==> src/rtl/seg7_digit_capture.sv <==
// rtl/seg7_digit_capture.sv - glitch-filtered 7-segment pattern capture and BCD decode
//
// Purpose: samples an active-low 7-segment bus, accepts a pattern once it has
// been seen STABLE_CNT consecutive samples in a row, decodes it to a BCD digit
// and offers each newly stable digit once on a single-entry valid/ready slot.
//
// Ports:
//   clk          system clock, all state on rising edge
//   reset        synchronous, active-high
//   sample_en    take a sample of leds this cycle
//   leds         segment pattern, bit i = segment i, 0 = lit
//   digit        decoded BCD digit, stable while digit_valid=1
//   digit_valid  digit held for consumer
//   digit_ready  consumer accepts digit when valid&ready
//   blank        last accepted pattern was all-off (7'h7F)
//   err_count    saturating count of stable invalid patterns
//   overflow     1-cycle pulse: new digit dropped because the slot was full
module seg7_digit_capture #(
  parameter int STABLE_CNT = 4,
  parameter int CNT_W      = 8
) (
  input  logic             clk,
  input  logic             reset,
  input  logic             sample_en,
  input  logic [6:0]       leds,
  output logic [3:0]       digit,
  output logic             digit_valid,
  input  logic             digit_ready,
  output logic             blank,
  output logic [CNT_W-1:0] err_count,
  output logic             overflow
);

  localparam logic [7:0] STABLE    = 8'(STABLE_CNT);
  localparam logic [6:0] PAT_BLANK = 7'h7F;
  localparam logic [0:0] ST_IDLE   = 1'b0;
  localparam logic [0:0] ST_FULL   = 1'b1;

  logic [6:0]       cand_q, cand_d;
  logic [7:0]       run_q, run_d;
  logic [6:0]       last_q, last_d;
  logic             lock_q, lock_d;
  logic [6:0]       lock_pat_q, lock_pat_d;
  logic [0:0]       state_q, state_d;
  logic [3:0]       digit_q, digit_d;
  logic             blank_q, blank_d;
  logic [CNT_W-1:0] err_q, err_d;
  logic             ovf_q, ovf_d;

  logic             match;
  logic             offer;
  logic [4:0]       dec;

  // Returns {is_digit, bcd}; is_digit=0 for blank and invalid patterns.
  function automatic logic [4:0] decode(input logic [6:0] p);
    logic [4:0] r;
    unique case (p)
      7'h40:   r = {1'b1, 4'd0};
      7'h79:   r = {1'b1, 4'd1};
      7'h24:   r = {1'b1, 4'd2};
      7'h30:   r = {1'b1, 4'd3};
      7'h19:   r = {1'b1, 4'd4};
      7'h12:   r = {1'b1, 4'd5};
      7'h02:   r = {1'b1, 4'd6};
      7'h78:   r = {1'b1, 4'd7};
      7'h00:   r = {1'b1, 4'd8};
      7'h10:   r = {1'b1, 4'd9};
      default: r = 5'd0;
    endcase
    return r;
  endfunction

  always_comb begin
    cand_d     = cand_q;
    run_d      = run_q;
    last_d     = last_q;
    lock_d     = 1'b0;
    lock_pat_d = lock_pat_q;
    state_d    = state_q;
    digit_d    = digit_q;
    blank_d    = blank_q;
    err_d      = err_q;
    ovf_d      = 1'b0;
    offer      = 1'b0;
    match      = (leds == cand_q);
    dec        = decode(lock_pat_q);

    // Tracker: the lock is registered so the slot reacts one edge later.
    if (sample_en) begin
      if (match) begin
        run_d = (run_q == STABLE) ? run_q : run_q + 8'd1;
      end else begin
        cand_d = leds;
        run_d  = 8'd1;
      end
      // Only the sample that brings run up to STABLE locks; a run already
      // saturated at STABLE that keeps matching does not lock again.
      lock_d     = (run_d == STABLE) && !(match && run_q == STABLE);
      lock_pat_d = leds;
    end

    // Classify a lock on a pattern different from the last accepted one.
    if (lock_q && lock_pat_q != last_q) begin
      last_d = lock_pat_q;
      if (dec[4]) begin
        offer   = 1'b1;
        blank_d = 1'b0;
      end else if (lock_pat_q == PAT_BLANK) begin
        blank_d = 1'b1;
      end else begin
        blank_d = 1'b0;
        if (err_q != {CNT_W{1'b1}}) err_d = err_q + CNT_W'(1);
      end
    end

    // Single-entry output slot.
    case (state_q)
      ST_IDLE: begin
        if (offer) begin
          digit_d = dec[3:0];
          state_d = ST_FULL;
        end
      end
      default: begin
        if (offer) begin
          if (digit_ready) digit_d = dec[3:0];
          else             ovf_d   = 1'b1;
        end else if (digit_ready) begin
          state_d = ST_IDLE;
        end
      end
    endcase
  end

  always_ff @(posedge clk) begin
    if (reset) begin
      cand_q     <= PAT_BLANK;
      run_q      <= 8'd0;
      last_q     <= PAT_BLANK;
      lock_q     <= 1'b0;
      lock_pat_q <= PAT_BLANK;
      state_q    <= ST_IDLE;
      digit_q    <= 4'd0;
      blank_q    <= 1'b1;
      err_q      <= '0;
      ovf_q      <= 1'b0;
    end else begin
      cand_q     <= cand_d;
      run_q      <= run_d;
      last_q     <= last_d;
      lock_q     <= lock_d;
      lock_pat_q <= lock_pat_d;
      state_q    <= state_d;
      digit_q    <= digit_d;
      blank_q    <= blank_d;
      err_q      <= err_d;
      ovf_q      <= ovf_d;
    end
  end

  assign digit       = digit_q;
  assign digit_valid = (state_q == ST_FULL);
  assign blank       = blank_q;
  assign err_count   = err_q;
  assign overflow    = ovf_q;

endmodule
==> config.mk <==
export PLATFORM = asap7
export DESIGN_NAME = seg7_digit_capture
export DESIGN_NICKNAME = d
export VERILOG_FILES = /design/src/rtl/seg7_digit_capture.sv
export SDC_FILE = /design/constraint.sdc
export NUM_CORES = 1
export LEC_CHECK = 0
export BUFFER_PORTS_ARGS = -buffer_cell BUFx3_ASAP7_75t_R
export CAP_MARGIN = 20
export CORE_MARGIN = 3
export CORE_UTILIZATION = 35
export CORNER = BC
export DETAILED_ROUTE_END_ITERATION = 8
export PLACE_DENSITY = 0.5
export SLEW_MARGIN = 5
export SYNTH_ARGS = -nofsm -noshare
export SYNTH_HDL_FRONTEND = slang
export SYNTH_SLANG_ARGS = --single-unit
==> constraint.sdc <==
# times in ps, capacitances in fF
create_clock -name clk -period 280 [get_ports clk]
set_input_delay 42 -clock clk [delete_from_list [all_inputs] [get_ports clk]]
set_output_delay 42 -clock clk [all_outputs]
set_load 1 [all_outputs]
# Yosys cells after proc, flatten, opt, wreduce, memory -nomap -nowiden
# Index checks and enable logic that the tools add are counted.
dict set report op_classes {
  n_addsub 2
  eq_ne 16
  muxes 16
  n_bitwise 6
  n_reduce_logical 10
}
# op count
set op_table {}
lappend op_table {{$pmux W5 S10} 1}
lappend op_table {{$eq A7 B7 Y1 const B} 4}
lappend op_table {{$mux W8} 3}
lappend op_table {{$eq A7 B5 Y1 const B} 3}
lappend op_table {{$add A8 B1 Y8 const B} 2}
lappend op_table {{$eq A8 B3 Y1 const B} 2}
lappend op_table {{$mux W4} 4}
lappend op_table {{$eq A7 B6 Y1 const B} 2}
lappend op_table {{$mux W1} 8}
lappend op_table {{$ne A8 B8 Y1 const B} 1}
lappend op_table {{$eq A7 B2 Y1 const B} 1}
lappend op_table {{$eq A7 B7 Y1} 1}
lappend op_table {{$logic_not A7 Y1} 1}
lappend op_table {{$ne A7 B7 Y1} 1}
lappend op_table {{$not A1 Y1} 6}
lappend op_table {{$reduce_and A2 Y1} 2}
lappend op_table {{$reduce_and A4 Y1} 1}
lappend op_table {{$logic_and A1 B1 Y1} 3}
lappend op_table {{$reduce_or A3 Y1} 1}
lappend op_table {{$ne A2 B2 Y1 const B} 1}
lappend op_table {{$reduce_or A2 Y1} 1}
lappend op_table {{$logic_not A1 Y1} 1}
dict set report totals {
  regBits 45
  input_bits 11
  out_inout_bits 15
}

# Logic depth before layout (Yosys ltp)
# Gate-level depths: netlist of the first run.
dict set report depth {
  depth_word 6
  depth_mapped 8
}

# Least setup slack after synthesis of the first run
# No wires, ideal clock.
dict set report synth_path {
  kind {reg2reg}
  from {register lock_pat_q[5]}
  to {register err_q[3], in the netlist err_count[3]}
  t_arrival_ps 194.0
  path_slack_ps 70.8
  path_stages_with_launch 9
  n_path_buf 2
  cell_sequence {DFFHQNx1 > BUFx6f > XNOR2x2 > AND4x1 > AOI21x1 > AND4x2 > BUFx6f > AO21x1 > AND3x2}
}
dict set report synth_via {
  elab_chain_len 4
  word_cells_on_any_way 17
  classes_between {eq/ne (11); mux (1); bitwise (2); reduce/logical (3)}
}
# element line
set synth_lines {}
lappend synth_lines {{start, declared} 43} ;# logic [6:0] lock_pat_q, lock_pat_d;
lappend synth_lines {{start signal, assigned} 152} ;# lock_pat_q <= lock_pat_d;
lappend synth_lines {{$eq A7 B5 Y1, or another cell as far along} 57} ;# unique case (p)
lappend synth_lines {{$pmux W5 S10} 57}
lappend synth_lines {{$not A1 Y1 (no source line)} -}
lappend synth_lines {{$reduce_and A4 Y1 (no source line) (*)} -}
lappend synth_lines {{end signal, assigned} 156} ;# err_q <= err_d;
lappend synth_lines {{end, declared} 47} ;# logic [CNT_W-1:0] err_q, err_d;
# Mark *: on every way between the ends. The rest lies on a longest branch, timed or not.
# A chain may end at the register's enable or synchronous reset.

# Worst setup path after layout of the first run
dict set report layout_path {
  from {register lock_pat_q[6]}
  to {register err_q[5], in the netlist err_count[5]}
}
# Same word-level chain as after synthesis.

==> flow_metrics.py, run 1 <==
metrics = {
    "run_status": {
        "status": "finished clean",
    },
    "place": {
        "preCtsSetupSlack_ps": 46.2,
        "dpl.hpwl_um": 487,
        "place_area_um2": 38.4,
        "gp_congestion": 0.532,
        "port_buffers": 25,
    },
    "global_route": {
        "track_usage_pct": 2.99,
        "grt_overflow_total": 0,
        "grt_pass1_vias": 2144,
        "grt_max_degree": 28,
        "grt_pass1_wl_um": 1040,
    },
    "floorplan": {
        "io_pins": 26,
        "die_h_um": 16.1,
        "core_um2": 97.6,
        "initial_utilization_pct": 36.6,
        "core.rowCount": 36,
        "die_area_um2": 259,
        "dieWidth_um": 16.1,
    },
    "clock_network": {
        "clk_latency_ps": 40,
        "cts_sinks": 45,
        "cts_buffer_depth": 2,
        "cts_setup_buffers": 0,
        "post_cts_resized": 0,
        "cts_tree": "done",
        "htree_num_levels": 2,
        "clk_pin_slew_ps": 31,
        "postCtsHoldBufs": 0,
        "cts_buffers": 5,
        "root_buffer": "BUFx2",
    },
    "setup_path": {
        "reg2regPathDepth": 6,
        "cp_num_buf_inv": 0,
        "reg2reg_to": "err_count[5]$_SDFFE_PP0P_",
        "cp-end-kind": "register",
        "r2r-start": "lock_pat_q[6]$_SDFFE_PP1P_",
        "critical_path_required_ps": 312,
        "cp_max_fo": 13,
        "crit_path_cell_trace": "NOR2x1, AND2x2, AOI211x1, AND4x2, AO21x1, AND3x2",
        "ff2ff_setup_slack_ps": 47,
        "critPathSlowestCell": "DFFHQNx1",
        "critPathTopFamily": "simple AND/OR/NAND/NOR gates",
        "worst_setup_path_start_kind": "register",
        "critPathMaxStageDelay_ps": 67,
        "crit_type": "reg2reg",
        "arrival_ps": 265,
    },
    "sta": {
        "slew_violations": 0,
        "fin_crit_sh_pct": 83.4,
        "slew-limit-headroom_pct": 62.8,
        "tns_ps": 0,
        "tightestPinTransition_ps": 119,
        "grt_setup_unrepaired": "false",
        "fin_worst_skew_ps": 3.79,
        "fmax_ghz": 4.28,
        "hold_violations": 0,
        "finalSetupViolCount": 0,
        "setup_ws_ps": 46.6,
        "layout_min_cycle_time_ps": 233,
    },
    "pwr": {
        "pwr_density_cell_nw_per_um2": 10700,
        "p_sw_share_pct": 26.0,
        "p_int_mw": 0.308,
        "fin_total_pwr_mw": 0.417,
        "pwr-share-comb_pct": 10.6,
        "seqPwrFrac_pct": 60.9,
        "power_leakage_nw": 25.4,
        "peakVddDrop_uv": 2880,
        "switchingPower_mw": 0.109,
        "clkPwrFrac_pct": 28.4,
    },
    "logic_synthesis": {
        "ys_seq_area_share_pct": 36.7,
        "yosys_warnings": 1,
        "synthArstFlopShare_pct": 0,
        "syn_inst": 279,
        "synth_nets": 290,
        "synth.cell_area_um2": 35.7,
        "avgSynthCellArea_um2": 0.128,
        "synthFlopType": "DFFHQNx1",
        "ys_types": 34,
        "ys_seq_elements": 45,
    },
    "final_layout": {
        "final_nets": 306,
        "syn_to_final_growth_pct": 9.10,
        "fin_area_um2": 39.0,
        "layout-drive-gt1-share_pct": 29.7,
        "antenna_cells": 0,
    },
    "detailed_routing": {
        "postRouteAntennaNets": 0,
        "firstDrtPassIters": 4,
        "drt_iter0_drc": 46,
        "drc": 0,
        "wire_per_inst_um": 1.76,
        "vias": 2278,
        "totalWireLength_um": 647,
        "via_per_inst": 6.19,
    },
    "min_path": {
        "worstHoldStart": "digit_ready",
        "min_path_cells": 3,
        "hold_path.class": "in2reg",
        "min_to": "overflow$_SDFF_PP0_",
    },
    "job": {
        "maxCapViolations": 0,
    },
}
==> tightest hold or removal path, stage by stage <==
cell and delay, ps:
BUFx3 10, NOR2x1 8, AND4x1 13
==> synthesized netlist by cell type (2+ instances only) <==
| cell | count | area share, % |
|---|---|---|
| OAI21x1 | 2 | 0.65 |
| NOR3x1 | 2 | 0.90 |
| OR4x1 | 5 | 1.4 |
| AND4x1 | 7 | 2.0 |
| AND5x1 | 5 | 1.6 |
| AO21x1 | 36 | 8.8 |
| XOR2x2 | 9 | 4.0 |
| NAND2x1 | 35 | 8.6 |
| AO221x1 | 2 | 0.82 |
| INVx1 | 32 | 3.9 |
| NAND3x1 | 2 | 0.90 |
| AND2x4 | 2 | 0.82 |
| OR2x2 | 9 | 2.2 |
| BUFx6f | 6 | 2.4 |
| OA21x2 | 3 | 0.86 |
| AND4x2 | 3 | 0.98 |
| AND3x1 | 7 | 1.7 |
| OR3x1 | 7 | 1.7 |
| XNOR2x2 | 6 | 2.7 |
| DFFHQNx1 | 45 | 37 |
| AOI211x1 | 4 | 2.0 |
| NOR2x1 | 6 | 1.5 |
| OA211x2 | 5 | 1.6 |
| AND2x2 | 10 | 2.4 |
| AOI21x1 | 7 | 2.3 |
| AND3x2 | 4 | 1.1 |
| BUFx2 | 10 | 2.0 |
| BUFx4f | 2 | 0.65 |
==> how the worst max path moves through the flow <==
| stage | startpoint | endpoint | cells after the start |
|---|---|---|---|
| after CTS | lock_pat_q[6]$_SDFFE_PP1P_ | err_count[2]$_SDFFE_PP0P_ | 6 |
| after global placement | lock_pat_q[6]$_SDFFE_PP1P_ | err_count[2]$_SDFFE_PP0P_ | 6 |
| after global routing | lock_pat_q[6]$_SDFFE_PP1P_ | err_count[5]$_SDFFE_PP0P_ | 6 |
| after detailed placement | lock_pat_q[6]$_SDFFE_PP1P_ | err_count[2]$_SDFFE_PP0P_ | 6 |
| final | lock_pat_q[6]$_SDFFE_PP1P_ | err_count[5]$_SDFFE_PP0P_ | 6 |
| after floorplan | lock_pat_q[5]$_SDFFE_PP1P_ | err_count[3]$_SDFFE_PP0P_ | 8 |
==> power groups by stage <==
stage,Sequential [mW],Clock (mW),Combinational [mW]
after floorplan,0.258,0,0.0462
after global placement,0.263,0,0.0449
after detailed placement,0.264,0,0.0448
after CTS,0.254,0.123,0.0448
after global routing,0.255,0.129,0.0468
final,0.254,0.119,0.0443
==> per-stage QoR <==
stage | hold slack [ps] | instances | util, %
final | 18.6 | 368 | 39.9
after global routing | 17.7 | 368 | 39.9
after floorplan | 41.5 | 279 | -
after CTS | 17.2 | 368 | 39.9
after global placement | 43.2 | 360 | 39.3
after detailed placement | 43.9 | 360 | 39.3
==> logic make-up after synthesis <==
group           count (synthesis)  share of synthesized area (%)
compound gates                 63                           18.8
xor+xnor                       16                           7.22
buf+inv                        50                           9.06
simple gates                  105                           28.2
flops                          45                           36.7
==> metal layers <==
layer | vias to the layer above | routed length (µm) | share of wire (%) | GRT usage [%]
M2 | 1208 | 283 | 44 | 6.92
M7 | - | 0 | 0 | 0
M4 | 16 | 56 | 8.7 | 1.50
M3 | 85 | 292 | 45 | 5.45
M5 | 0 | 14 | 2.2 | 0.665
M6 | 0 | 0 | 0 | 0
M1 | 969 | - | - | -
==> flip-flops by register name (all words and copies together) (netlist names) <==
register / count
lock_pat_q: 7
cand_q: 7
last_q: 7
digit_valid: 1
blank: 1
run_q: 8
overflow: 1
digit: 4
err_count: 8
lock_q: 1
==> cells in the final DEF, fill, tap and decap left out, types with 6 or more instances in the layout <==
master	n
AOI21x1	7
NOR2x1	6
AO21x1	36
BUFx2	6
AND2x2	10
AND3x1	7
INVx1	32
AND4x1	7
XOR2x2	9
OR2x2	9
DFFHQNx1	45
BUFx3	27
OR3x1	7
XNOR2x2	6
NAND2x1	35
==> final cells by class <==
class,instances,area [µm²]
fill,513,58.6
clock buffer,7,0.554
multi-input combinational,184,19.4
timing repair buffer,27,2.36
inverter,32,1.40
tap,72,2.10
clock inverter,1,0.0729
sequential,45,13.1
(Power assumes the default switching activity.)
==> inputs of run 2 (changes only) <==
--- a/config.mk
+++ b/config.mk
@@ -5,13 +5,14 @@
 export SDC_FILE = /design/constraint.sdc
 export NUM_CORES = 1
 export LEC_CHECK = 0
+export ABC_AREA = 1
 export BUFFER_PORTS_ARGS = -buffer_cell BUFx3_ASAP7_75t_R
 export CAP_MARGIN = 20
 export CORE_MARGIN = 3
 export CORE_UTILIZATION = 35
 export CORNER = BC
 export DETAILED_ROUTE_END_ITERATION = 8
-export PLACE_DENSITY = 0.5
+export PLACE_DENSITY = 0.51
 export SLEW_MARGIN = 5
 export SYNTH_ARGS = -nofsm -noshare
 export SYNTH_HDL_FRONTEND = slang
==> constraint.sdc (replaced) <==
# times in ps, capacitances in fF
create_clock -name clk -period 210 [get_ports clk]
set_input_delay 31.5 -clock clk [delete_from_list [all_inputs] [get_ports clk]]
set_output_delay 31.5 -clock clk [all_outputs]
set_load 1 [all_outputs]
==> run 2 against run 1 <==
  * Core utilization rose by 2.1 points
  * Highest routed layer unchanged
  * Area after synthesis rose by 18%
  * Synthesized cell count rose by 16%
  * Combinational power rose by 150%
  * Largest cell class unchanged
  * Critical endpoint is now err_count[1]$_SDFFE_PP0P_
==> flow_metrics.py, run 2 <==
metrics = {
    "detailed_routing": {
        "route.m4.wl_um": 47,
        "postRouteAntennaNets": 0,
        "firstDrtPassIters": 3,
        "via_per_inst": 5.77,
        "drt_iter0_drc": 17,
        "vias": 2558,
        "wl_m2_um": 305,
        "wl_m3_um": 356,
        "wire_per_inst_um": 1.65,
        "drc": 0,
        "totalWireLength_um": 730,
    },
    "clock_network": {
        "clk_pin_slew_ps": 21,
        "post_cts_resized": 0,
        "clk_latency_ps": 45,
        "root_buffer": "BUFx4",
        "cts_buffer_depth": 2,
        "htree_num_levels": 2,
        "cts_buffers": 5,
        "cts_sinks": 45,
        "cts_tree": "done",
    },
    "sta": {
        "grt_setup_unrepaired": "false",
        "slew_violations": 0,
        "tns_ps": 0,
        "fin_worst_skew_ps": 4.07,
        "fin_crit_sh_pct": 94.9,
        "hold_violations": 0,
        "layout_min_cycle_time_ps": 199,
        "finalSetupViolCount": 0,
        "tightestPinTransition_ps": 57.0,
        "fmax_ghz": 5.02,
        "slew-limit-headroom_pct": 82.2,
    },
    "logic_synthesis": {
        "synth-compound-area-share_pct": 22.7,
        "avgSynthCellArea_um2": 0.129,
        "synth_top_area_share_pct": 31.2,
        "synthFlopType": "DFFHQNx1",
        "ys_types": 26,
        "synthXorXnorAreaFrac_pct": 10.5,
        "yosys.area.top_type": "DFFHQNx1",
        "synthAdderAreaFrac_pct": 0,
        "synth_most_common_cell": "INVx1",
        "syn_inst": 325,
        "ys_seq_area_share_pct": 31.2,
        "yosys.area_share.simple_pct": 27.2,
        "ys_seq_elements": 45,
        "yosys_warnings": 1,
        "synth_comb_area_leader": "simple AND/OR/NAND/NOR gates",
        "synth.cell_area_um2": 42.0,
        "synth_nets": 336,
        "yosys-top-cells-area": "DFFHQNx1, XOR2x2, AOI21x1, OAI21x1, NAND3x1",
        "synthArstFlopShare_pct": 0,
        "synth_common_cells": "INVx1, DFFHQNx1, AOI21x1",
    },
    "setup_path": {
        "critPathTopFamily": "simple AND/OR/NAND/NOR gates",
        "crit_path_cell_trace": "BUFx3, NAND2x2, NOR2x2, NAND2x1, AOI21x1, INVx2, NAND2x2, NOR2x2, NAND3x1, AOI21x1",
        "cp_num_buf_inv": 2,
        "crit_start": "lock_pat_q[0]$_SDFFE_PP1P_",
        "critPathSlowestCell": "DFFHQNx1",
        "arrival_ps": 231,
        "crit_type": "reg2reg",
        "worst_setup_path_start_kind": "register",
        "critPathMaxStageDelay_ps": 43,
        "cp-end-kind": "register",
        "r2r-start": "lock_pat_q[0]$_SDFFE_PP1P_",
        "cp_max_fo": 8,
        "critical_path_required_ps": 242,
    },
    "job": {
        "maxCapViolations": 0,
    },
    "global_route": {
        "grt_overflow_total": 0,
        "grt_max_degree": 16,
        "grt_pass1_vias": 2532,
        "grt_pass1_wl_um": 1200,
        "track_usage_pct": 3.18,
    },
    "floorplan": {
        "core.rowCount": 39,
        "die_area_um2": 288,
        "io_pins": 26,
        "die_h_um": 17.0,
        "core_um2": 115,
        "dieWidth_um": 17.0,
        "initial_utilization_pct": 36.6,
    },
    "place": {
        "dpl.hpwl_um": 592,
        "port_buffers": 25,
        "gp_congestion": 0.515,
    },
    "final_layout": {
        "multi_input_area_um2": 25.4,
        "antenna_cells": 0,
        "final_cell_mix": "INVx1, DFFHQNx1, BUFx3",
        "final_nets": 375,
        "syn_to_final_growth_pct": 14.7,
        "final_common_cell": "INVx1",
        "fillers": 589,
        "seq_area_um2": 13.1,
        "layout-drive-gt1-share_pct": 29.3,
    },
    "pwr": {
        "peakVddDrop_uv": 4860,
        "power_leakage_nw": 30.1,
        "pwr_density_cell_nw_per_um2": 13800,
        "fin_total_pwr_mw": 0.667,
    },
    "min_path": {
        "worstHoldStart": "sample_en",
        "hold_path.class": "in2reg",
    },
    "run_status": {
        "status": "finished clean",
    },
}
run 2: changes by cell type in the layout (fill, tap and decap cells not counted), sizes merged, moves of 12 or more:
| cell | delta |
|---|---|
| INV | +26 |
| AOI21 | +19 |
| AO21 | -17 |
| XOR2 | +12 |
| OAI21 | +22 |
| NOR2 | +20 |
| BUF | +14 |
| NAND3 | +14 |
run 2: worst paths after layout:
path	endpoint	slack (ps)	cells past startpoint
worst max-delay path	err_count[1]$_SDFFE_PP0P_	11	10
worst min-delay path	run_q[5]$_SDFFE_PP0P_	6	2
worst max register to register	err_count[1]$_SDFFE_PP0P_	11	10
worst min register to register	err_count[7]$_SDFFE_PP0P_	41	1
run 2: area by class of cell:
type	instances	area share [%]
sequential	45	27.2
clock inverter	2	0.816
tap	78	4.72
multi-input combinational	212	52.6
timing repair buffer	42	7.62
inverter	58	5.50
clock buffer	6	1.54
run 2: repair_timing:
| action | 4_1_cts | 5_1_grt |
|---|---|---|
| endpoints found under the setup margin | 0 | 1 |
| setup buffers | 0 | 1 |
| hold buffers | 0 | 0 |
run 2: power breakdown:
part | switching [mW] | internal [mW]
clock network | 0.121 | 0.0969
registers | 0.00812 | 0.330
logic | 0.0597 | 0.0507
total | 0.189 | 0.478
run 2: per-layer routing:
metal  part of all wire [%]  up-vias  track usage, %
M7                        0        -               0
M6                        0        0               0
M5                      2.7        0           0.831
M4                      6.4       19            1.26
M3                       49       63            6.46
M2                       42     1363            6.85
M1                        -     1113               -
run 2: kinds of logic (layout without fill, tap and decap cells):
group,count (synthesis),count (layout)
buffers and inverters,68,108
AO/OA/AOI/OAI,85,85
flip-flops,45,45
AND/OR/NAND/NOR,100,100
XOR/XNOR,27,27
run 2: through the flow:
stage                     cell area (µm²)  worst slack [ps]  hold WS [ps]  utilization [%]  cells
after floorplan                      42.0              15.0          39.2                -    325
after global placement               47.0              12.5          40.3             40.9    434
after detailed placement             47.0              12.0          40.8             40.9    434
after CTS                            48.1              8.92          4.74             41.9    442
after global routing                 48.2              1.41          5.14             42.0    443
final                                48.2              10.6          5.92             42.0    443
==> inputs of run 3 (changes only) <==
--- a/config.mk
+++ b/config.mk
@@ -9,10 +9,10 @@
 export BUFFER_PORTS_ARGS = -buffer_cell BUFx3_ASAP7_75t_R
 export CAP_MARGIN = 20
 export CORE_MARGIN = 3
-export CORE_UTILIZATION = 35
+export CORE_UTILIZATION = 37
 export CORNER = BC
 export DETAILED_ROUTE_END_ITERATION = 8
-export PLACE_DENSITY = 0.51
+export PLACE_DENSITY = 0.54
 export SLEW_MARGIN = 5
 export SYNTH_ARGS = -nofsm -noshare
 export SYNTH_HDL_FRONTEND = slang
==> run 3 against run 2 <==
  * Clock power decreased by 3%
  * Sequential cell count is the same
  * Largest cell class unchanged
  * Total power down 0.96%
  * Die area is 3.5% lower
  * Sequential share of layout area up 0.22 points
  * Hold slack better by 1.8 ps
  * First-iteration DRC count grew to 3.1 times the previous value
  * Cell count fell by 0.68%
  * Via count rose by 0.82%
  * Core utilization increased by 2.1 points
  * Non-clock buffer count shrank 1
  * Combinational power hardly changed
==> flow_metrics.py, run 3 (same netlist as run 2, synthesis figures left out) <==
metrics = {
    "run_status": {
        "status": "finished clean",
    },
    "job": {
        "maxCapViolations": 0,
    },
    "setup_path": {
        "arrival_ps": 230,
        "critPathSlowestCell": "DFFHQNx1",
        "ff2ff_setup_slack_ps": 10,
        "cp_num_buf_inv": 2,
        "crit_cells": 10,
        "cp-end-kind": "register",
        "critPathTopFamily": "simple AND/OR/NAND/NOR gates",
        "reg2reg_to": "err_count[2]$_SDFFE_PP0P_",
        "crit_type": "reg2reg",
        "cp_max_fo": 8,
        "worst_setup_path_start_kind": "register",
        "reg2regPathDepth": 10,
        "crit_path_cell_trace": "BUFx3, NAND2x2, NOR2x2, NAND2x1, AOI21x1, INVx2, NAND2x2, NOR2x2, NAND3x1, AOI21x1",
        "critPathMaxStageDelay_ps": 44,
        "r2r-start": "lock_pat_q[3]$_SDFFE_PP1P_",
        "critical_path_required_ps": 240,
    },
    "final_layout": {
        "multi_input_area_um2": 25.4,
        "seq_area_um2": 13.1,
        "finalNonFillerCells": 440,
        "fillers": 584,
        "antenna_cells": 0,
        "layout-drive-gt1-share_pct": 29.1,
        "final_nets": 374,
        "final_common_cell": "INVx1",
        "final_cell_mix": "INVx1, DFFHQNx1, BUFx3",
        "syn_to_final_growth_pct": 13.8,
        "fin_area_um2": 47.8,
    },
    "global_route": {
        "track_usage_pct": 3.32,
        "grt_max_degree": 18,
        "grt_pass1_vias": 2493,
        "grt_pass1_wl_um": 1230,
        "grt_overflow_total": 0,
    },
    "floorplan": {
        "die_area_um2": 277,
        "initial_utilization_pct": 38.7,
        "core_um2": 109,
        "dieWidth_um": 16.7,
        "core.rowCount": 38,
        "io_pins": 26,
        "die_h_um": 16.7,
    },
    "sta": {
        "fin_worst_skew_ps": 4.01,
        "finalSetupViolCount": 0,
        "slew_violations": 0,
        "fmax_ghz": 5.01,
        "tns_ps": 0,
        "hold_violations": 0,
        "layout_min_cycle_time_ps": 200,
        "fin_crit_sh_pct": 95.1,
        "slew-limit-headroom_pct": 80.5,
        "hold-worst-slack_ps": 7.70,
        "grt_setup_unrepaired": "false",
        "tightestPinTransition_ps": 62.5,
    },
    "detailed_routing": {
        "drc": 0,
        "postRouteAntennaNets": 0,
        "firstDrtPassIters": 2,
        "wl_m3_um": 353,
        "totalWireLength_um": 733,
        "top_layer": "M5",
        "via_per_inst": 5.86,
        "vias": 2579,
        "route.m4.wl_um": 33,
        "drt_iter0_drc": 52,
        "wire_per_inst_um": 1.67,
        "wl_m2_um": 323,
    },
    "place": {
        "place_inst": 431,
        "gp_congestion": 0.517,
        "dpl.hpwl_um": 598,
        "place_area_um2": 46.9,
        "port_buffers": 25,
    },
    "clock_network": {
        "clk_pin_slew_ps": 31,
        "cts_buffers": 5,
        "clk_latency_ps": 42,
        "htree_num_levels": 2,
        "cts_sinks": 45,
        "cts_setup_buffers": 0,
        "cts_buffer_depth": 2,
        "cts_tree": "done",
        "post_cts_resized": 0,
        "root_buffer": "BUFx2",
    },
    "pwr": {
        "fin_total_pwr_mw": 0.661,
        "peakVddDrop_uv": 3770,
        "pwr_density_cell_nw_per_um2": 13800,
        "power_leakage_nw": 30.0,
    },
    "min_path": {
        "worstHoldStart": "sample_en",
        "hold_path.class": "in2reg",
        "min_to": "run_q[5]$_SDFFE_PP0P_",
        "min_path_cells": 2,
    },
}
run 3: metal layers:
layer	up-vias	GRT usage (%)
M7	-	0
M6	0	0
M5	0	0.974
M4	27	1.08
M3	51	6.41
M2	1388	7.61
M1	1113	-
run 3: layout make-up:
type / instances / share of cell area (%)
multi-input cells: 212 / 53.0
flip-flops and latches: 45 / 27.4
repair buffers: 41 / 7.47
inverters: 58 / 5.55
well taps: 76 / 4.63
clock buffers: 8 / 1.89
run 3: where the power goes:
part           total, mW  internal (mW)  switching [mW]
Combinational      0.110         0.0504          0.0599
Clock              0.212          0.103           0.109
Sequential         0.338          0.331         0.00791
run 3: timing repair:
| item | CTS | global route |
|---|---|---|
| endpoints found under the hold margin | 1 | 0 |
| endpoints found under the setup margin | 0 | 2 |
| hold buffers | 1 | 0 |
run 3: metrics by stage:
stage | utilization [%] | setup slack, ps
floorplan | - | 15.0
global placement | 43.2 | 13.5
detailed placement | 43.2 | 12.0
CTS | 44.1 | 8.86
global route | 44.1 | 2.50
finish | 44.1 | 10.3
run 3: worst max-delay path by stage:
| stage | from | slack, ps | to |
|---|---|---|---|
| after detailed placement | lock_pat_q[3]$_SDFFE_PP1P_ | 12 | err_count[0]$_SDFFE_PP0P_ |
| final | lock_pat_q[3]$_SDFFE_PP1P_ | 10 | err_count[2]$_SDFFE_PP0P_ |
| after global routing | lock_pat_q[3]$_SDFFE_PP1P_ | 2 | err_count[1]$_SDFFE_PP0P_ |
| after floorplan | lock_pat_q[3]$_SDFFE_PP1P_ | 15 | err_count[0]$_SDFFE_PP0P_ |
| after CTS | lock_pat_q[3]$_SDFFE_PP1P_ | 9 | err_count[2]$_SDFFE_PP0P_ |
| after global placement | lock_pat_q[3]$_SDFFE_PP1P_ | 14 | err_count[0]$_SDFFE_PP0P_ |
run 3: worst register-to-register path, stage delays in order (launching register included):
cell and delay [ps]:
DFFHQNx1 44, BUFx3 21, NAND2x2 15, NOR2x2 12, NAND2x1 15, AOI21x1 15, INVx2 11, NAND2x2 10
NOR2x2 22, NAND3x1 15, AOI21x1 10
